Note: the PDK is modified. The flow below ran on ASAP7 with modified .lib files, in which the cells' delays, pin capacitances and power were randomly rescaled. The results are therefore not those of the original ASAP7. The other PDK files (.lef, .gds, wire RC) are unchanged.

--- src/rtl/cam_clk_ctrl_if.sv ---
// Control bundle between the capture controller and cam_clk_ctrl.
// Carries the power request, the divider load port and the ready status.
interface cam_clk_ctrl_if #(
    parameter int DIV_W = 8
);
    logic             pwr_req;
    logic [DIV_W-1:0] div_cfg;
    logic             div_load;
    logic             ready;

    modport master (output pwr_req, output div_cfg, output div_load, input ready);
    modport slave  (input pwr_req, input div_cfg, input div_load, output ready);
endinterface

--- src/rtl/cam_clk_ctrl.sv ---
// Camera xclk divider, power-down/reset sequencer and pixel-clock resync into clk.
// Build option: define CAM_PCLK_SYNC_EN for the SYNC_STAGES-deep p_clock_c synchronizer and pclk_rise.
module cam_clk_ctrl #(
    parameter int DIV_W        = 8,
    parameter int DEFAULT_DIV  = 5,
    parameter int SETTLE_CYC   = 16,
    parameter int RST_HOLD_CYC = 32,
    parameter int SYNC_STAGES  = 2
) (
    input  logic          clk,
    input  logic          rst_n,
    cam_clk_ctrl_if.slave ctrl_if,
    input  logic          cam_ot,
    input  logic          p_clock_c,
    output logic          xclk,
    output logic          cam_rst_n,
    output logic          cam_pwdn,
    output logic          p_clock,
    output logic          pclk_rise
);
    localparam int MAX_CYC = (SETTLE_CYC > RST_HOLD_CYC) ? SETTLE_CYC : RST_HOLD_CYC;
    localparam int CNT_W   = $clog2(MAX_CYC + 1);

    typedef enum logic [1:0] {S_OFF, S_PWR_UP, S_RST_HOLD, S_RUN} state_t;

    if (SYNC_STAGES < 2) begin : g_sync_stages_check
        $error("cam_clk_ctrl: SYNC_STAGES must be at least 2");
    end

    state_t           r_state;
    state_t           w_state_nxt;
    logic [CNT_W-1:0] r_state_cnt;
    logic             r_cam_pwdn;
    logic             r_cam_rst_n;
    logic             r_ready;
    logic             w_cam_pwdn_nxt;
    logic             w_cam_rst_n_nxt;
    logic             w_ready_nxt;

    // NOTE: every signal gets a default before the case so no path can leave it unassigned (no latch).
    always_comb begin
        w_state_nxt     = r_state;
        w_cam_pwdn_nxt  = 1'b0;
        w_cam_rst_n_nxt = 1'b1;
        w_ready_nxt     = 1'b0;
        if (!ctrl_if.pwr_req) begin
            w_state_nxt = S_OFF;
        end else begin
            case (r_state)
                S_OFF:      w_state_nxt = S_PWR_UP;
                S_PWR_UP:   if (r_state_cnt == CNT_W'(SETTLE_CYC - 1))   w_state_nxt = S_RST_HOLD;
                S_RST_HOLD: if (r_state_cnt == CNT_W'(RST_HOLD_CYC - 1)) w_state_nxt = S_RUN;
                default:    w_state_nxt = r_state;
            endcase
        end
        case (w_state_nxt)
            S_OFF: begin
                w_cam_pwdn_nxt  = 1'b1;
                w_cam_rst_n_nxt = 1'b0;
            end
            S_RST_HOLD: w_cam_rst_n_nxt = 1'b0;
            S_RUN:      w_ready_nxt     = 1'b1;
            default:    ;
        endcase
    end

    // Outputs are decoded from the next state so they register on the same edge as the state.
    always_ff @(posedge clk) begin
        if (!rst_n) begin
            r_state     <= S_OFF;
            r_state_cnt <= '0;
            r_cam_pwdn  <= 1'b1;
            r_cam_rst_n <= 1'b0;
            r_ready     <= 1'b0;
        end else begin
            r_state     <= w_state_nxt;
            r_state_cnt <= (w_state_nxt != r_state) ? '0 : r_state_cnt + 1'b1;
            r_cam_pwdn  <= w_cam_pwdn_nxt;
            r_cam_rst_n <= w_cam_rst_n_nxt;
            r_ready     <= w_ready_nxt;
        end
    end

    logic [DIV_W-1:0] r_div_active;
    logic [DIV_W-1:0] r_div_pending;
    logic [DIV_W-1:0] r_div_cnt;
    logic             r_xclk;
    logic             w_div_tc;
    logic [DIV_W-1:0] w_div_cfg_safe;

    assign w_div_tc       = (r_div_cnt == r_div_active - 1'b1);
    assign w_div_cfg_safe = (ctrl_if.div_cfg == '0) ? DIV_W'(1) : ctrl_if.div_cfg;

    // A new half-period only takes effect at a toggle, so no phase is ever cut short.
    always_ff @(posedge clk) begin
        if (!rst_n) begin
            r_div_active  <= DIV_W'(DEFAULT_DIV);
            r_div_pending <= DIV_W'(DEFAULT_DIV);
            r_div_cnt     <= '0;
            r_xclk        <= 1'b0;
        end else begin
            if (ctrl_if.div_load) begin
                r_div_pending <= w_div_cfg_safe;
            end
            if (w_state_nxt == S_OFF) begin
                r_div_cnt <= '0;
                r_xclk    <= 1'b0;
            end else if (r_state != S_OFF && cam_ot) begin
                if (w_div_tc) begin
                    r_div_cnt    <= '0;
                    r_xclk       <= ~r_xclk;
                    r_div_active <= r_div_pending;
                end else begin
                    r_div_cnt <= r_div_cnt + 1'b1;
                end
            end
        end
    end

    logic r_p_clock;

`ifdef CAM_PCLK_SYNC_EN
    logic [SYNC_STAGES-1:0] r_sync;
    logic                   r_pclk_rise;

    // The synchronizer keeps sampling while cam_ot is low; only the output stage freezes.
    always_ff @(posedge clk) begin
        if (!rst_n) begin
            r_sync      <= '0;
            r_p_clock   <= 1'b0;
            r_pclk_rise <= 1'b0;
        end else begin
            r_sync      <= {r_sync[SYNC_STAGES-2:0], p_clock_c};
            r_pclk_rise <= cam_ot & r_sync[SYNC_STAGES-1] & ~r_p_clock;
            if (cam_ot) begin
                r_p_clock <= r_sync[SYNC_STAGES-1];
            end
        end
    end

    assign pclk_rise = r_pclk_rise;
`else
    always_ff @(posedge clk) begin
        if (!rst_n) begin
            r_p_clock <= 1'b0;
        end else if (cam_ot) begin
            r_p_clock <= p_clock_c;
        end
    end

    assign pclk_rise = 1'b0;
`endif

    assign xclk          = r_xclk;
    assign cam_rst_n     = r_cam_rst_n;
    assign cam_pwdn      = r_cam_pwdn;
    assign p_clock       = r_p_clock;
    assign ctrl_if.ready = r_ready;
endmodule

--- src/flat_wrapper.sv ---
// flat-port wrapper written by rule: the top's interface ports become plain ports
module cam_clk_ctrl_flat 
#(
    parameter int DIV_W        = 8,
    parameter int DEFAULT_DIV  = 5,
    parameter int SETTLE_CYC   = 16,
    parameter int RST_HOLD_CYC = 32,
    parameter int SYNC_STAGES  = 2
)
  (clk, rst_n, cam_ot, p_clock_c, xclk, cam_rst_n, cam_pwdn, p_clock, pclk_rise, ctrl_if_pwr_req, ctrl_if_div_cfg, ctrl_if_div_load, ctrl_if_ready);
  cam_clk_ctrl_if #(.DIV_W(DIV_W)) ctrl_if_i ();
  input  logic clk;
  input  logic rst_n;
  input  logic cam_ot;
  input  logic p_clock_c;
  output logic xclk;
  output logic cam_rst_n;
  output logic cam_pwdn;
  output logic p_clock;
  output logic pclk_rise;
  input wire logic [$bits(ctrl_if_i.pwr_req)-1:0] ctrl_if_pwr_req;
  input wire logic [$bits(ctrl_if_i.div_cfg)-1:0] ctrl_if_div_cfg;
  input wire logic [$bits(ctrl_if_i.div_load)-1:0] ctrl_if_div_load;
  output wire logic [$bits(ctrl_if_i.ready)-1:0] ctrl_if_ready;
  assign ctrl_if_i.pwr_req = ctrl_if_pwr_req;
  assign ctrl_if_i.div_cfg = ctrl_if_div_cfg;
  assign ctrl_if_i.div_load = ctrl_if_div_load;
  assign ctrl_if_ready = ctrl_if_i.ready;
  cam_clk_ctrl #(.DIV_W(DIV_W), .DEFAULT_DIV(DEFAULT_DIV), .SETTLE_CYC(SETTLE_CYC), .RST_HOLD_CYC(RST_HOLD_CYC), .SYNC_STAGES(SYNC_STAGES)) u_core (.clk(clk), .rst_n(rst_n), .ctrl_if(ctrl_if_i), .cam_ot(cam_ot), .p_clock_c(p_clock_c), .xclk(xclk), .cam_rst_n(cam_rst_n), .cam_pwdn(cam_pwdn), .p_clock(p_clock), .pclk_rise(pclk_rise));
endmodule
--- config.mk ---
export PLATFORM = asap7
export DESIGN_NAME = cam_clk_ctrl_flat
export DESIGN_NICKNAME = d
export VERILOG_FILES = /design/src/rtl/cam_clk_ctrl_if.sv /design/src/rtl/cam_clk_ctrl.sv /design/src/flat_wrapper.sv
export SDC_FILE = /design/constraint.sdc
export NUM_CORES = 1
export LEC_CHECK = 0
export BC_NLDM_LIB_FILES = /design/modified/asap7sc7p5t_AO_RVT_FF_nldm_211120.lib /design/modified/asap7sc7p5t_INVBUF_RVT_FF_nldm_220122.lib /design/modified/asap7sc7p5t_OA_RVT_FF_nldm_211120.lib /design/modified/asap7sc7p5t_SIMPLE_RVT_FF_nldm_211120.lib /design/modified/asap7sc7p5t_SEQ_RVT_FF_nldm_220123.lib
export CORE_MARGIN = 1
export CORE_UTILIZATION = 40
export CORNER = BC
export DETAILED_ROUTE_END_ITERATION = 10
export DONT_BUFFER_PORTS = 1
export PLACE_DENSITY = 0.64
export SYNTH_ARGS = -nofsm -noshare
export SYNTH_HDL_FRONTEND = slang
export SYNTH_SLANG_ARGS = --single-unit
--- constraint.sdc ---
# times in ps, capacitances in fF
create_clock -name clk -period 180 [get_ports clk]
set_input_delay 36 -clock clk [delete_from_list [all_inputs] [get_ports clk]]
set_output_delay 36 -clock clk [all_outputs]
set_load 2 [all_outputs]
--- asap7_excerpts/config.mk ---
# Some lines of asap7/config.mk
# The design's config.mk overrides what is set with ?=.
export DONT_USE_CELLS          = *x1p*_ASAP7* *xp*_ASAP7*
export DONT_USE_CELLS          += SDF* ICG*
export IO_PLACER_H             ?= M4
export IO_PLACER_V             ?= M5
export MIN_ROUTING_LAYER       ?= M2
export MIN_CLK_ROUTING_LAYER   ?= M4
export MAX_ROUTING_LAYER       ?= M7
--- asap7_excerpts/tech.lef ---
# Some lines of asap7/lef/asap7_tech_1x_201209.lef
LAYER M2
  TYPE ROUTING ;
  DIRECTION HORIZONTAL ;
  WIDTH 0.018 ;
  PITCH 0.045 0.036 ;
END M2
LAYER M3
  TYPE ROUTING ;
  DIRECTION VERTICAL ;
  PITCH 0.036 ;
  WIDTH 0.018 ;
END M3
LAYER M4
  TYPE ROUTING ;
  DIRECTION HORIZONTAL ;
  PITCH 0.048 ;
  WIDTH 0.024 ;
END M4
LAYER M5
  TYPE ROUTING ;
  DIRECTION VERTICAL ;
  PITCH 0.048 ;
  WIDTH 0.024 ;
END M5
LAYER M6
  TYPE ROUTING ;
  DIRECTION HORIZONTAL ;
  PITCH 0.064 ;
  WIDTH 0.032 ;
END M6
LAYER M7
  TYPE ROUTING ;
  DIRECTION VERTICAL ;
  PITCH 0.064 ;
  WIDTH 0.032 ;
  TYPE ROUTING ;
  DIRECTION VERTICAL ;
END M7
# Some lines of asap7/lef/asap7sc7p5t_28_R_1x_220121a.lef
SITE asap7sc7p5t
  CLASS CORE ;
  SIZE 0.054 BY 0.270 ;
END asap7sc7p5t
--- asap7_excerpts/setRC.tcl ---
# Some lines of asap7/setRC.tcl
# Resistance in kohm and capacitance in fF, per um of wire. Final timing uses extracted values instead.
set_layer_rc -layer M2 -resistance 4.62311E-02 -capacitance 1.84542E-01
set_layer_rc -layer M3 -resistance 3.63251E-02 -capacitance 1.53955E-01
set_layer_rc -layer M4 -resistance 2.03083E-02 -capacitance 1.89434E-01
set_layer_rc -layer M5 -resistance 1.93005E-02 -capacitance 1.71593E-01
set_layer_rc -layer M6 -resistance 1.18619E-02 -capacitance 1.76146E-01
set_layer_rc -layer M7 -resistance 1.25311E-02 -capacitance 1.47030E-01
set_wire_rc -signal -resistance 3.23151E-02 -capacitance 1.73323E-01
set_wire_rc -clock -resistance 5.13971E-02 -capacitance 1.44549E-01
--- asap7_excerpts/modified/cells.lib ---
/* modified .lib: these are not the original PDK's values */
/* Excerpt of the modified library that the flow read. Cells: for some kinds of gate, the type with
   the most instances after synthesis of the first run. Some cells of the worst setup path after
   synthesis of the first run are included. Delay tables are given for some arcs of that path, cut
   to the rows and columns near its slews and loads. The other tables are samples, cut to their
   first index points. All files have the units and conditions of the first. Everything else is left
   out. */
/* /design/modified/asap7sc7p5t_AO_RVT_FF_nldm_211120.lib (modified) */
library (asap7sc7p5t_AO_RVT_FF_nldm_211120) {
  delay_model : table_lookup;
  capacitive_load_unit (1,ff);
  leakage_power_unit : "1pW";
  time_unit : "1ps";
  voltage_unit : "1V";
  input_threshold_pct_fall : 50;
  input_threshold_pct_rise : 50;
  nom_voltage : 0.77;
  output_threshold_pct_fall : 50;
  output_threshold_pct_rise : 50;
  slew_lower_threshold_pct_fall : 10;
  slew_lower_threshold_pct_rise : 10;
  slew_upper_threshold_pct_fall : 90;
  slew_upper_threshold_pct_rise : 90;
  lu_table_template (delay_template_7x7_x1) {
    variable_1 : input_net_transition;
    variable_2 : total_output_net_capacitance;
  }
  power_lut_template (power_template_7x7_x1) {
    variable_1 : input_transition_time;
    variable_2 : total_output_net_capacitance;
  }
  cell (AOI211x1_ASAP7_75t_R) {
    area : 0.17496;
    leakage_power () {
      value : 63.2415;
    }
    pin (Y) {
      direction : output;
      function : "(!A1 * !B * !C) + (!A2 * !B * !C)";
      timing () {
        related_pin : "A1";
        timing_sense : negative_unate;
        timing_type : combinational;
        cell_rise (delay_template_7x7_x1) {
          index_1 ("5, 10, 20");
          index_2 ("0.72, 1.44, 2.88");
          values ( \
            "6.54612, 8.41983, 12.1307", \
            "7.26063, 9.14294, 12.8598", \
            "8.31504, 10.335, 14.11" \
          );
        }
      }
      internal_power () {
        related_pin : "C";
        when : "(!A1 * !A2 * !B)";
        rise_power (power_template_7x7_x1) {
          index_1 ("5, 10, 20");
          index_2 ("0.72, 1.44, 2.88");
          values ( \
            "0.151502, 0.154144, 0.156523", \
            "0.148123, 0.149917, 0.152369", \
            "0.147444, 0.148238, 0.151035" \
          );
        }
      }
    }
    pin (A1) {
      direction : input;
      capacitance : 0.732616;
    }
    pin (A2) {
      direction : input;
      capacitance : 0.7976;
    }
    pin (B) {
      direction : input;
      capacitance : 0.780058;
    }
    pin (C) {
      direction : input;
      capacitance : 0.847744;
    }
  }
}
/* /design/modified/asap7sc7p5t_INVBUF_RVT_FF_nldm_220122.lib (modified) */
library (asap7sc7p5t_INVBUF_RVT_FF_nldm_211120) {
  lu_table_template (delay_template_7x7_x1) {
    variable_1 : input_net_transition;
    variable_2 : total_output_net_capacitance;
  }
  cell (BUFx2_ASAP7_75t_R) {
    area : 0.0729;
    leakage_power () {
      value : 92.1973;
    }
    pin (Y) {
      direction : output;
      function : "A";
    }
    pin (A) {
      direction : input;
      capacitance : 0.536649;
    }
  }
  cell (BUFx3_ASAP7_75t_R) {
    area : 0.08748;
    pin (Y) {
      direction : output;
      function : "A";
      timing () {
        related_pin : "A";
        timing_sense : positive_unate;
        timing_type : combinational;
        cell_rise (delay_template_7x7_x1) {
          index_1 ("5, 10");
          index_2 ("1.44, 2.88");
          values ( \
            "11.3671, 13.0053", \
            "12.8652, 14.482" \
          );
        }
      }
    }
    pin (A) {
      direction : input;
      capacitance : 0.644967;
    }
  }
  cell (INVx1_ASAP7_75t_R) {
    area : 0.04374;
    leakage_power () {
      value : 24.4622;
    }
    pin (Y) {
      direction : output;
      function : "!A";
      timing () {
        related_pin : "A";
        timing_sense : negative_unate;
        timing_type : combinational;
        cell_rise (delay_template_7x7_x1) {
          index_1 ("5, 10, 20");
          index_2 ("0.72, 1.44, 2.88");
          values ( \
            "4.73622, 6.5371, 10.0635", \
            "6.08402, 8.07062, 11.5811", \
            "7.99143, 10.6302, 14.7884" \
          );
        }
      }
    }
    pin (A) {
      direction : input;
      capacitance : 0.74525;
    }
  }
}
/* /design/modified/asap7sc7p5t_OA_RVT_FF_nldm_211120.lib (modified) */
library (asap7sc7p5t_OA_RVT_FF_nldm_211120) {
  lu_table_template (delay_template_7x7_x1) {
    variable_1 : input_net_transition;
    variable_2 : total_output_net_capacitance;
  }
  cell (OA211x2_ASAP7_75t_R) {
    area : 0.11664;
    leakage_power () {
      value : 120.857;
    }
    pin (Y) {
      direction : output;
      function : "(A1 * B * C) + (A2 * B * C)";
    }
    pin (A1) {
      direction : input;
      capacitance : 0.465403;
    }
    pin (A2) {
      direction : input;
      capacitance : 0.49056;
    }
    pin (B) {
      direction : input;
      capacitance : 0.375835;
    }
    pin (C) {
      direction : input;
      capacitance : 0.384644;
    }
  }
  cell (OA21x2_ASAP7_75t_R) {
    area : 0.10206;
    pin (Y) {
      direction : output;
      function : "(A1 * B) + (A2 * B)";
      timing () {
        related_pin : "A1";
        timing_sense : positive_unate;
        timing_type : combinational;
        cell_rise (delay_template_7x7_x1) {
          index_1 ("5, 10");
          index_2 ("1.44, 2.88");
          values ( \
            "16.5691, 19.25", \
            "18.1173, 20.7988" \
          );
        }
      }
    }
    pin (A1) {
      direction : input;
      capacitance : 0.531787;
    }
    pin (A2) {
      direction : input;
      capacitance : 0.557701;
    }
    pin (B) {
      direction : input;
      capacitance : 0.547236;
    }
  }
}
/* /design/modified/asap7sc7p5t_SIMPLE_RVT_FF_nldm_211120.lib (modified) */
library (asap7sc7p5t_SIMPLE_RVT_FF_nldm_250407) {
  lu_table_template (delay_template_7x7) {
    variable_1 : input_net_transition;
    variable_2 : total_output_net_capacitance;
  }
  power_lut_template (power_template_7x7) {
    variable_1 : input_transition_time;
    variable_2 : total_output_net_capacitance;
  }
  cell (AND2x4_ASAP7_75t_R) {
    area : 0.1458;
    pin (Y) {
      direction : output;
      function : "(A * B)";
      timing () {
        related_pin : "A";
        timing_sense : positive_unate;
        timing_type : combinational;
        cell_rise (delay_template_7x7) {
          index_1 ("5, 10");
          index_2 ("2.88, 5.76, 11.52");
          values ( \
            "12.6016, 14.8253, 18.6635", \
            "13.4691, 15.6932, 19.5332" \
          );
        }
      }
    }
    pin (A) {
      direction : input;
      capacitance : 0.959047;
    }
    pin (B) {
      direction : input;
      capacitance : 0.924205;
    }
  }
  cell (AND3x1_ASAP7_75t_R) {
    area : 0.08748;
    cell_leakage_power : 101.882;
    leakage_power () {
      value : 101.882;
    }
    pin (Y) {
      direction : output;
      function : "(A * B * C)";
      timing () {
        related_pin : "B";
        timing_sense : positive_unate;
        timing_type : combinational;
        cell_rise (delay_template_7x7) {
          index_1 ("10, 20");
          index_2 ("0.72, 1.44");
          values ( \
            "15.7696, 18.0809", \
            "17.4256, 19.7497" \
          );
        }
      }
    }
    pin (A) {
      direction : input;
      capacitance : 0.555324;
    }
    pin (B) {
      direction : input;
      capacitance : 0.52058;
    }
    pin (C) {
      direction : input;
      capacitance : 0.548604;
    }
  }
  cell (AND3x4_ASAP7_75t_R) {
    area : 0.20412;
    pin (Y) {
      direction : output;
      function : "(A * B * C)";
      timing () {
        related_pin : "B";
        timing_sense : positive_unate;
        timing_type : combinational;
        cell_rise (delay_template_7x7) {
          index_1 ("20, 40, 80");
          index_2 ("2.88, 5.76, 11.52");
          values ( \
            "20.922, 23.5402, 27.9001", \
            "23.8152, 26.4866, 30.9254", \
            "27.757, 30.5076, 34.99" \
          );
        }
      }
    }
    pin (A) {
      direction : input;
      capacitance : 0.922471;
    }
    pin (B) {
      direction : input;
      capacitance : 0.884603;
    }
    pin (C) {
      direction : input;
      capacitance : 0.914762;
    }
  }
  cell (NAND2x1_ASAP7_75t_R) {
    area : 0.08748;
    cell_leakage_power : 58.4182;
    leakage_power () {
      value : 58.4182;
    }
    pin (Y) {
      direction : output;
      function : "(!A) + (!B)";
      timing () {
        related_pin : "A";
        timing_sense : negative_unate;
        timing_type : combinational;
        cell_rise (delay_template_7x7) {
          index_1 ("5, 10");
          index_2 ("0.72, 1.44");
          values ( \
            "7.98759, 10.0499", \
            "9.6758, 11.7504" \
          );
        }
      }
      internal_power () {
        related_pin : "B";
        rise_power (power_template_7x7) {
          index_1 ("5, 10, 20");
          index_2 ("0.72, 1.44");
          values ( \
            "0.189064, 0.206708", \
            "0.172438, 0.187746", \
            "0.16656, 0.175718" \
          );
        }
      }
    }
    pin (A) {
      direction : input;
      capacitance : 1.1653;
    }
    pin (B) {
      direction : input;
      capacitance : 1.16699;
    }
  }
  cell (NOR2x1_ASAP7_75t_R) {
    area : 0.08748;
    cell_leakage_power : 35.3221;
    leakage_power () {
      value : 35.3221;
    }
    pin (Y) {
      direction : output;
      function : "(!A * !B)";
      timing () {
        related_pin : "A";
        timing_sense : negative_unate;
        timing_type : combinational;
        cell_rise (delay_template_7x7) {
          index_1 ("5, 10, 20");
          index_2 ("0.72, 1.44, 2.88");
          values ( \
            "8.10003, 10.3552, 14.766", \
            "9.55497, 11.8821, 16.315", \
            "11.4294, 14.204, 19.1297" \
          );
        }
      }
    }
    pin (A) {
      direction : input;
      capacitance : 1.11123;
    }
    pin (B) {
      direction : input;
      capacitance : 1.12627;
    }
  }
  cell (OR3x1_ASAP7_75t_R) {
    area : 0.08748;
    cell_leakage_power : 80.0874;
    leakage_power () {
      value : 80.0874;
    }
    pin (Y) {
      direction : output;
      function : "(A) + (B) + (C)";
      timing () {
        related_pin : "A";
        timing_sense : positive_unate;
        timing_type : combinational;
        cell_rise (delay_template_7x7) {
          index_1 ("5, 10");
          index_2 ("0.72, 1.44");
          values ( \
            "6.98987, 8.44627", \
            "7.97454, 9.43278" \
          );
        }
      }
    }
    pin (A) {
      direction : input;
      capacitance : 0.614473;
    }
    pin (B) {
      direction : input;
      capacitance : 0.576396;
    }
    pin (C) {
      direction : input;
      capacitance : 0.607492;
    }
  }
  cell (TIELOx1_ASAP7_75t_R) {
    area : 0.04374;
    cell_leakage_power : 1.49701;
    leakage_power () {
      value : 1.49701;
    }
    pin (L) {
      direction : output;
      function : "0";
    }
  }
  cell (XNOR2x2_ASAP7_75t_R) {
    area : 0.16038;
    cell_leakage_power : 160.54;
    leakage_power () {
      value : 160.54;
    }
    pin (Y) {
      direction : output;
      function : "(A * B) + (!A * !B)";
      timing () {
        related_pin : "A";
        timing_sense : non_unate;
        timing_type : combinational;
        cell_rise (delay_template_7x7) {
          index_1 ("5, 10");
          index_2 ("1.44, 2.88");
          values ( \
            "14.3074, 15.8719", \
            "15.1046, 16.6728" \
          );
        }
      }
    }
    pin (A) {
      direction : input;
      capacitance : 1.00648;
    }
    pin (B) {
      direction : input;
      capacitance : 0.943336;
    }
  }
}
/* /design/modified/asap7sc7p5t_SEQ_RVT_FF_nldm_220123.lib (modified) */
library (asap7sc7p5t_SEQ_RVT_FF_nldm_220123) {
  lu_table_template (delay_template_7x7) {
    variable_1 : input_net_transition;
    variable_2 : total_output_net_capacitance;
  }
  power_lut_template (passive_power_template_7x1) {
    variable_1 : input_transition_time;
  }
  cell (DFFHQNx1_ASAP7_75t_R) {
    area : 0.2916;
    leakage_power () {
      value : 120.558;
    }
    pin (QN) {
      direction : output;
      function : "IQN";
      timing () {
        related_pin : "CLK";
        timing_sense : non_unate;
        timing_type : rising_edge;
        cell_rise (delay_template_7x7) {
          index_1 ("5, 10");
          index_2 ("5.76, 11.52");
          values ( \
            "41.3196, 54.0862", \
            "42.5674, 55.3446" \
          );
        }
      }
    }
    pin (CLK) {
      direction : input;
      capacitance : 0.50113;
      internal_power () {
        when : "(!D * !QN)";
        fall_power (passive_power_template_7x1) {
          index_1 ("5, 10, 20");
          values ( \
            "0.364969, 0.362023, 0.359401" \
          );
        }
      }
    }
    pin (D) {
      direction : input;
      capacitance : 0.596496;
    }
    ff (IQN,IQNN) {
      clocked_on : "CLK";
      next_state : "!D";
    }
  }
}
# results with the modified .lib
Use of the excerpt's cells after synthesis of the first run
Cells by type: DFFHQNx1 (count 36, total area 10.498 µm²); NAND2x1 (count 20, total area 1.750 µm²); INVx1 (count 15, total area 0.656 µm²); AND3x1 (count 12, total area 1.050 µm²); BUFx2 (count 11, total area 0.802 µm²); OA211x2 (count 10, total area 1.166 µm²); AOI211x1 (count 8, total area 1.400 µm²); XNOR2x2 (count 8, total area 1.283 µm²); OR3x1 (count 8, total area 0.700 µm²); OA21x2 (count 4, total area 0.408 µm²); BUFx3 (count 2, total area 0.175 µm²); NOR2x1 (count 2, total area 0.175 µm²); AND3x4 (count 1, total area 0.204 µm²); AND2x4 (count 1, total area 0.146 µm²); TIELOx1 (count 1, total area 0.044 µm²); types not in the excerpt (18) (count 67, total area 8.019 µm²); all cells (count 206, total area 28.475 µm²).

Slew, load and delay along the worst setup path after synthesis of the first run
No wires, ideal clock.

Kind: register -> register. Clock arrival at the launching flip-flop: 0.0 ps.

Arcs: DFFHQNx1 (timing arc CLK->QN, edges rise->rise, slew at the input 0.0 ps, fanout 5, output load 6.00 fF, arc delay 40.6 ps); AND3x4 (timing arc B->Y, edges rise->rise, slew at the input 34.7 ps, fanout 2, output load 1.68 fF, arc delay 21.9 ps); AND2x4 (timing arc A->Y, edges rise->rise, slew at the input 8.0 ps, fanout 4, output load 3.07 fF, arc delay 13.3 ps); OA21x2 (timing arc A1->Y, edges rise->rise, slew at the input 7.6 ps, fanout 1, output load 0.53 fF, arc delay 15.7 ps); AND4x2 (timing arc D->Y, edges rise->rise, slew at the input 6.4 ps, fanout 3, output load 2.74 fF, arc delay 26.2 ps); AND3x1 (timing arc B->Y, edges rise->rise, slew at the input 14.3 ps, fanout 1, output load 0.49 fF, arc delay 15.7 ps); OA211x2 (timing arc A2->Y, edges rise->rise, slew at the input 7.1 ps, fanout 1, output load 0.64 fF, arc delay 18.7 ps); BUFx3 (timing arc A->Y, edges rise->rise, slew at the input 8.2 ps, fanout 1, output load 0.60 fF, arc delay 11.4 ps).

Data arrival time: 163.5 ps. Required time: 168.1 ps. Path slack: 4.6 ps.

# results with the modified .lib
==> results of run 1 <==
-- metal layers --
layer / wire length (µm) / track usage
M7: 0 / 0
M5: 12 / 0.0204
M2: 187 / 0.112
M6: 0 / 0
M3: 195 / 0.0881
M4: 24 / 0.0207
-- cell families (layout without fill, tap and decap cells) --
kind of cell / count (synthesis) / count (layout) / share of synthesized area
compound gates: 42 / 42 / 0.188
other cells: 1 / 1 / 0.00154
flops: 36 / 36 / 0.369
simple gates: 81 / 81 / 0.286
buf+inv: 33 / 39 / 0.0819
xor+xnor: 13 / 13 / 0.0737
-- layout by cell type, fill, tap and decap left out, drive strengths merged --
cell type | synthesis | routed
TIELO | 1 | 1
AO211 | 1 | 1
AND4 | 12 | 12
DFFHQN | 36 | 36
AND3 | 14 | 14
NAND2 | 20 | 20
NOR2 | 2 | 2
OR3 | 9 | 9
AOI21 | 5 | 5
XOR2 | 4 | 4
OA21 | 4 | 4
NAND3 | 4 | 4
OA211 | 10 | 10
INV | 15 | 17
AND2 | 10 | 10
OR2 | 3 | 3
AO21 | 6 | 6
OR4 | 7 | 7
OAI21 | 7 | 7
XNOR2 | 9 | 9
AO31 | 1 | 1
BUF | 18 | 22
AOI211 | 8 | 8
-- power by group through the flow --
stage / clock network (W) / logic, W / registers, W
global placement: 0 / 0.0000230 / 0.000165
detailed placement: 0 / 0.0000231 / 0.000166
global route: 0.000217 / 0.0000271 / 0.000160
CTS: 0.000209 / 0.0000254 / 0.000160
finish: 0.000208 / 0.0000255 / 0.000160
floorplan: 0 / 0.0000305 / 0.000165
-- timing repair --
action / CTS / global route
pin swaps: 1 / 10
hold endpoints to repair: 6 / 0
resized for setup: 3 / 1
hold buffers: 2 / 0
setup buffers: 1 / 2
endpoints found under the setup margin: 9 / 14
-- metrics by stage --
stage	cell area, µm²	std cells
final	31.1	272
after detailed placement	29.7	259
after CTS	30.9	270
after floorplan	28.5	206
after global placement	29.7	259
after global routing	31.1	272
-- Yosys cell counts (2+ instances only) --
library cell	number
NAND3x2	2
DFFHQNx1	36
BUFx6f	4
AOI211x1	8
NOR2x1	2
AND2x2	9
XOR2x2	4
AO21x1	6
XNOR2x2	8
BUFx2	11
AND4x1	11
OR2x2	3
OA211x2	10
BUFx3	2
NAND2x1	20
INVx1	15
OA21x2	4
OR4x1	7
NAND3x1	2
OR3x1	8
OAI21x1	7
AND3x1	12
AOI21x1	5
-- worst paths after layout --
kind                                                          start                              endpoint  depth (start not counted)
worst max register to register  u_core.r_div_active[1]$_SDFFE_PN0P_   u_core.r_div_active[2]$_SDFFE_PN1P_                          8
worst min register to register  u_core.r_div_active[7]$_SDFFE_PN0P_   u_core.r_div_active[7]$_SDFFE_PN0P_                          1
worst min-delay path                             ctrl_if_div_cfg[2]  u_core.r_div_pending[2]$_SDFFE_PN1P_                          2
worst max-delay path            u_core.r_div_active[1]$_SDFFE_PN0P_   u_core.r_div_active[2]$_SDFFE_PN1P_                          8
-- worst max-delay path, stage by stage, from the launching register on --
cell and delay, ps:
DFFHQNx2 42, BUFx6f 17, NAND3x2 13, OAI21x1 9, OR3x1 19, NAND3x1 23
BUFx6f 20, AND4x1 22, OAI21x1 8
-- flip-flops by register name, summed over array words and instances (netlist names) --
register,cells
u_core.r_state_cnt,6
u_core.r_div_cnt,8
u_core.xclk,1
u_core.cam_rst_n,1
u_core.p_clock,1
u_core.cam_pwdn,1
u_core.r_div_active,8
u_core.r_div_pending,8
u_core.ctrl_if.ready,1
u_core.r_state,1
-- layout make-up --
type                    instances  area (µm²)  share of cell area
tie cells                       1      0.0437             0.00141
clock inverters                 2       0.131             0.00422
inverters                      15       0.656              0.0211
repair buffers                 16        1.57              0.0506
well taps                      60        1.75              0.0563
clock buffers                   6       0.802              0.0258
multi-input cells             136        15.6               0.502
flip-flops and latches         36        10.5               0.339
==> results.toml, run 1 <==
[status]
outcome = "finished clean"

[sta]
finalHoldViolations = 0
setup_viol = 0
finalSetupTns_ps = 0
finalMaxSlewViolations = 0
period_share = 0.977
rsz0062_at_grt = "true"
timing.hold.ws_ps = 6.40
setup_slack_ps = 4.11
period_needed_ps = 176
tightestPinTransition_ps = 76.9
finClkSkew_ps = 3.77
max_freq_mhz = 5690
timing.slew.headroom = 0.760

[logic_synthesis]
syn_nets = 220
synth.distinct_cells = 33
yosys-top-cells-area = "DFFHQNx1 37%, NAND2x1 6.1%, AOI211x1 4.9%"
synth_area_um2 = 28.5
syn_area_per_cell_um2 = 0.138
syn_inst = 206
yosysTopAreaCellShare = 0.369
ys_ff_latch = 36
synth_top_area_cell = "DFFHQNx1"
yosys_warnings = 1
synth_seq_area_share = 0.369
synth-async-reset-ratio = 0
synth_ff_type = "DFFHQNx1"

[clock_tree]
cts_tree = "built"
htree_levels = 2
clkLatencyLatePin_ps = 38
cts_made_buffers = 5
clkTransAtPathRegs_ps = 27
clock-sinks = 36
cts_buffer_depth = 2
cts_root_buf = "BUFx2"

[global_routing]
grt_pass1_vias = 1612
grt_overflow = 0
grt_util_all_layers = 0.0490
grt_max_degree = 16
grt_first_pass_wirelength_um = 689

[placement]
dpl.hpwl_um = 313
portBuffers = 0
pre_cts_ws_ps = -2.53
place.gp.congestion = 0.515

[power]
p_switching_w = 0.000131
p_per_area_mw_per_mm2 = 12600
leakagePower_nw = 21.0
pwr-share-seq = 0.406
internal_power_w = 0.000262
p_total_w = 0.000393
ir_worst_vdd_mv = 2.93
power.share.clock = 0.529
swShare = 0.334
combPwrFrac = 0.065

[flow_run]
max_cap_violations = 0

[worst_setup_path]
endpoint_kind = "flop"
worstPathRequired_ps = 217
arrival_ps = 213
path_max_fanout = 9
r2r_slack_ps = 4
start_kind = "flop"
criticalPathCategory = "reg -> reg"

[drt]
post_drt_wl_per_cell_um = 1.54
drt_iter0_markers = 11
dr.pass1.iters = 3
ant_nets = 0
viasPerCell = 6.14
vias = 1669
drt-total-wl_um = 419
drc = 0

[floorplan]
rows = 30
fp.dieW_um = 10.4
coreArea_um2 = 67.8
die_area_um2 = 109
die_h_um = 10.4
initial_core_util = 0.420
boundaryPins = 20

[finish]
num_antenna_cells = 0
fin_util = 0.459
drive_above_1_share = 0.349
fill_cells = 352
final_nets = 225
synthToLayoutAreaGrowth_pct = 9.22

[worst_hold_path]
hold_path.class = "in -> reg"
No activity file was read; power rests on OpenSTA's default activity.
==> run 2, diff against run 1 <==
- PLACE_DENSITY: 0.64 -> not set
- PLACE_DENSITY_LB_ADDON: not set -> 0.08
# results with the modified .lib
==> results.toml, run 2 (synthesis gave the netlist of run 1 again) <==
[worst_hold_path]
min_from = "ctrl_if_div_cfg[2]"
hold_depth = 2
worstHoldEndpoint = "u_core.r_div_pending[2]$_SDFFE_PN1P_"
hold_path.class = "in -> reg"

[sta]
timing.slew.headroom = 0.758
setup_viol = 0
finalMaxSlewViolations = 0
finalSetupTns_ps = 0
rsz0062_at_grt = "false"
period_share = 0.952
finalHoldViolations = 0
max_freq_mhz = 5840
tightestPinTransition_ps = 77.5
finClkSkew_ps = 3.19
period_needed_ps = 171

[finish]
num_antenna_cells = 0
final_nets = 222
drive_above_1_share = 0.340
synthToLayoutAreaGrowth_pct = 10.1
final_common_cell = "DFFHQNx1"
top_regs = "u_core.r_div_active (8), u_core.r_div_cnt (8), u_core.r_div_pending (8)"
final_cells = 269
mostFrequentLayoutCells = "33 x DFFHQNx1, 20 x NAND2x1, 15 x INVx1"

[clock_tree]
htree_levels = 2
cts_tree = "built"
cts_made_buffers = 5
cts_root_buf = "BUFx2"
clkLatencyLatePin_ps = 38
cts_buffer_depth = 2
clkTransAtPathRegs_ps = 26
clock-sinks = 36

[worst_setup_path]
cpLargestDelayFamily = "simple AND/OR/NAND/NOR gates"
crit_path_cell_trace = "AND3x4 -> AND2x4 -> OA21x2 -> AND4x2 -> BUFx6f -> AOI21x1 -> AND3x1"
crit_buf_inv = 1
arrival_ps = 202
criticalPathCategory = "reg -> reg"
worstReg2RegStart = "u_core.r_div_active[0]$_SDFFE_PN1P_"
rr_worst_depth = 7
r2r_slack_ps = 9
max_stage_delay_ps = 46
endpoint_kind = "flop"
worst_path_max_delay_cell = "DFFHQNx2"
worst_r2r_endpoint = "u_core.r_div_cnt[3]$_SDFFE_PP0P_"
path_max_fanout = 8
start_kind = "flop"
crit_cells = 7
startpoint = "u_core.r_div_active[0]$_SDFFE_PN1P_"
worstPathRequired_ps = 211

[floorplan]
fp.dieW_um = 10.4
boundaryPins = 20
rows = 30
initial_core_util = 0.420
die_h_um = 10.4
die_area_um2 = 109
coreArea_um2 = 67.8

[power]
ir_worst_vdd_mv = 4.13
leakagePower_nw = 21.5
p_per_area_mw_per_mm2 = 14600

[drt]
viasPerCell = 6.33
drt-total-wl_um = 447
drt_iter0_markers = 35
ant_nets = 0
dr.pass1.iters = 3
post_drt_wl_per_cell_um = 1.66
vias = 1704
drc = 0

[flow_run]
max_cap_violations = 0

[placement]
place.gp.congestion = 0.538
dp.cells = 257
dpl.hpwl_um = 353
portBuffers = 0

[global_routing]
grt_overflow = 0
grt_util_all_layers = 0.0533
grt_max_degree = 16
grt_pass1_vias = 1656
grt_first_pass_wirelength_um = 759

[status]
outcome = "finished clean"
-- run 2: cell count changes in the layout (fill, tap and decap cells not counted), sizes merged --
| cell | previous run | this run |
|---|---|---|
| BUF | 22 | 21 |
| INV | 17 | 15 |
-- run 2: metrics by stage --
step | hold slack [ps] | setup slack (ps) | utilization | area [µm²] | power [W]
floorplan | 29.2 | 4.58 | - | 28.5 | 0.000195
global placement | 31.3 | 2.12 | 0.436 | 29.6 | 0.000188
detailed placement | 31.5 | -0.749 | 0.436 | 29.6 | 0.000189
CTS | 5.09 | 2.34 | 0.458 | 31.1 | 0.000462
global route | 3.46 | 1.90 | 0.462 | 31.3 | 0.000472
finish | 5.59 | 8.66 | 0.462 | 31.3 | 0.000458
-- run 2: per-layer routing --
| layer | vias to the layer above | share of wire | routed length (µm) | global-route usage |
|---|---|---|---|---|
| M1 | 710 | - | - | - |
| M2 | 923 | 0.42 | 188 | 0.119 |
| M3 | 52 | 0.48 | 215 | 0.102 |
| M4 | 19 | 0.063 | 28 | 0.0233 |
| M5 | 0 | 0.031 | 14 | 0.0169 |
| M6 | 0 | 0 | 0 | 0 |
| M7 | - | 0 | 0 | 0 |
-- run 2: power by group --
group          total (W)  switching [W]  internal, W
registers       0.000160     0.00000634     0.000153
logic          0.0000248      0.0000147    0.0000101
clock network   0.000274       0.000107     0.000166
-- run 2: final cells by class --
type / instances / area [µm²]
fillers: 338 / 36.5
multi-input cells: 136 / 15.6
flip-flops and latches: 36 / 10.5
well taps: 60 / 1.75
repair buffers: 13 / 1.40
clock buffers: 8 / 1.36
inverters: 15 / 0.656
tie cells: 1 / 0.0437
-- run 2: worst max-delay path by stage --
stage          slack, ps                             endpoint
5_1_grt                2  u_core.r_div_active[4]$_SDFFE_PN0P_
2_1_floorplan          5             u_core.xclk$_SDFFE_PP0P_
6_report               9     u_core.r_div_cnt[3]$_SDFFE_PP0P_
3_5_place_dp        -0.7  u_core.r_div_active[5]$_SDFFE_PN0P_
3_3_place_gp           2  u_core.r_div_active[6]$_SDFFE_PN0P_
4_1_cts                2     u_core.r_div_cnt[3]$_SDFFE_PP0P_
-- run 2: repair_timing --
item | in CTS | in global routing
setup buffers | 0 | 2
setup endpoints to repair | 0 | 15
resized for setup | 0 | 3
hold buffers | 2 | 0
hold endpoints to repair | 6 | 0
-- run 2: worst reg2reg max path, delay by kind of cell, from the launching register on --
family,cells,stage delay [ps]
AOI/OAI and AO/OA,2,30
buffers and inverters,1,15
DFF,1,46
and+or+nand+nor,4,74
==> run 3, diff against run 2 <==
- CORE_UTILIZATION: 40 -> 39
# results with the modified .lib
==> results.toml, run 3 (synthesis gave the netlist of run 1 again) <==
[status]
outcome = "finished clean"

[global_routing]
grt_max_degree = 16
grt_overflow = 0
grt_util_all_layers = 0.0550
grt_pass1_vias = 1726
grt_first_pass_wirelength_um = 784

[floorplan]
coreArea_um2 = 71.0
boundaryPins = 20
rows = 31
initial_core_util = 0.401
fp.dieW_um = 10.5
die_h_um = 10.5
die_area_um2 = 111

[finish]
num_antenna_cells = 0
synthToLayoutAreaGrowth_pct = 7.32
final_cell_area_um2 = 30.6
top_regs = "u_core.r_div_active (8), u_core.r_div_cnt (8), u_core.r_div_pending (8)"
final_nets = 221
fin_util = 0.431
final_common_cell = "DFFHQNx1"
drive_above_1_share = 0.337
mostFrequentLayoutCells = "33 x DFFHQNx1, 20 x NAND2x1, 15 x INVx1"

[sta]
rsz0062_at_grt = "false"
finalHoldViolations = 0
timing.hold.ws_ps = 5.78
finalMaxSlewViolations = 0
max_freq_mhz = 5720
finalSetupTns_ps = 0
period_needed_ps = 175
setup_slack_ps = 5.24
period_share = 0.971
timing.slew.headroom = 0.751
finClkSkew_ps = 3.35
tightestPinTransition_ps = 79.8
setup_viol = 0

[clock_tree]
cts_root_buf = "BUFx2"
htree_levels = 2
clock-sinks = 36
cts_tree = "built"
cts_made_buffers = 5
clkLatencyLatePin_ps = 37
cts_buffer_depth = 2
clkTransAtPathRegs_ps = 26

[placement]
portBuffers = 0
dpl.hpwl_um = 364
dpl-instance-area_um2 = 29.5
pre_cts_ws_ps = -1.15
place.gp.congestion = 0.528

[worst_hold_path]
hold_depth = 2
hold_path.class = "in -> reg"
worstHoldEndpoint = "u_core.r_div_pending[2]$_SDFFE_PN1P_"
min_from = "ctrl_if_div_cfg[2]"

[drt]
drt-total-wl_um = 478
drt_iter0_markers = 22
ant_nets = 0
vias = 1725
post_drt_wl_per_cell_um = 1.77
dr.pass1.iters = 2
drc = 0
viasPerCell = 6.39

[worst_setup_path]
endpoint_kind = "flop"
worstReg2RegStart = "u_core.r_div_active[1]$_SDFFE_PN0P_"
r2r_slack_ps = 5
worstPathRequired_ps = 218
worst_r2r_endpoint = "u_core.r_div_active[0]$_SDFFE_PN1P_"
start_kind = "flop"
rr_worst_depth = 8
criticalPathCategory = "reg -> reg"
path_max_fanout = 5
arrival_ps = 213

[power]
ir_worst_vdd_mv = 2.39
leakagePower_nw = 20.2
p_per_area_mw_per_mm2 = 11300

[flow_run]
max_cap_violations = 0
## run 3: cell types whose count changed in the layout (fill, tap and decap cells not counted), sizes merged
cell,previous run,this run
BUF,21,19
INV,15,16
## run 3: power by group
part           internal, W  total [W]  leakage [nW]  switching [W]
Combinational    0.0000103  0.0000256          15.1      0.0000153
Clock            0.0000567   0.000160         0.452       0.000103
Sequential        0.000153   0.000160          4.64     0.00000635
Total             0.000220   0.000345          20.2       0.000124
## run 3: per-layer routing
layer / GRT usage / up-vias / routed length, µm
M6: 0 / 0 / 0
M2: 0.122 / 957 / 202
M7: 0 / - / 0
M4: 0.0259 / 14 / 30
M3: 0.103 / 47 / 228
M5: 0.0182 / 0 / 17
M1: - / 707 / -
## run 3: layout make-up
type | count | area [µm²]
well taps | 62 | 1.81
clock buffers | 7 | 0.598
tie cells | 1 | 0.0437
flip-flops and latches | 36 | 10.5
clock inverters | 1 | 0.0729
fillers | 357 | 40.4
repair buffers | 12 | 1.24
inverters | 15 | 0.656
multi-input cells | 136 | 15.6
## run 3: what timing repair did
action	in CTS	in global routing
endpoints found under the setup margin	1	7
gates resized for setup	1	3
hold endpoints to repair	6	0
pin swaps	0	6
setup buffers	0	1
gates cloned	0	1
hold buffers	2	0
## run 3: stage by stage
stage	instances	power, W
after floorplan	206	0.000195
after global placement	258	0.000188
after detailed placement	258	0.000189
after global routing	270	0.000358
after CTS	268	0.000346
final	270	0.000345
## run 3: worst max path at each step
stage / startpoint / end / slack, ps / cells after the start
4_1_cts: u_core.r_div_active[1]$_SDFFE_PN0P_ / u_core.r_div_cnt[5]$_SDFFE_PP0P_ / 2 / 8
2_1_floorplan: u_core.r_div_active[2]$_SDFFE_PN1P_ / u_core.xclk$_SDFFE_PP0P_ / 5 / 7
5_1_grt: u_core.r_div_active[1]$_SDFFE_PN0P_ / u_core.r_div_cnt[2]$_SDFFE_PP0P_ / 0.7 / 8
3_5_place_dp: u_core.r_div_active[1]$_SDFFE_PN0P_ / u_core.r_div_cnt[7]$_SDFFE_PP0P_ / -1 / 8
3_3_place_gp: u_core.r_div_active[1]$_SDFFE_PN0P_ / u_core.r_div_active[6]$_SDFFE_PN0P_ / 3 / 8
6_report: u_core.r_div_active[1]$_SDFFE_PN0P_ / u_core.r_div_active[0]$_SDFFE_PN1P_ / 5 / 8
## run 3: critical path, cell delays in order (launching register included)
cell      delay [ps]
DFFHQNx2          46
BUFx6f            17
XNOR2x1           11
OR3x2             18
AOI211x1           7
AND4x2            27
BUFx2             19
AND4x1            21
OAI21x1            8
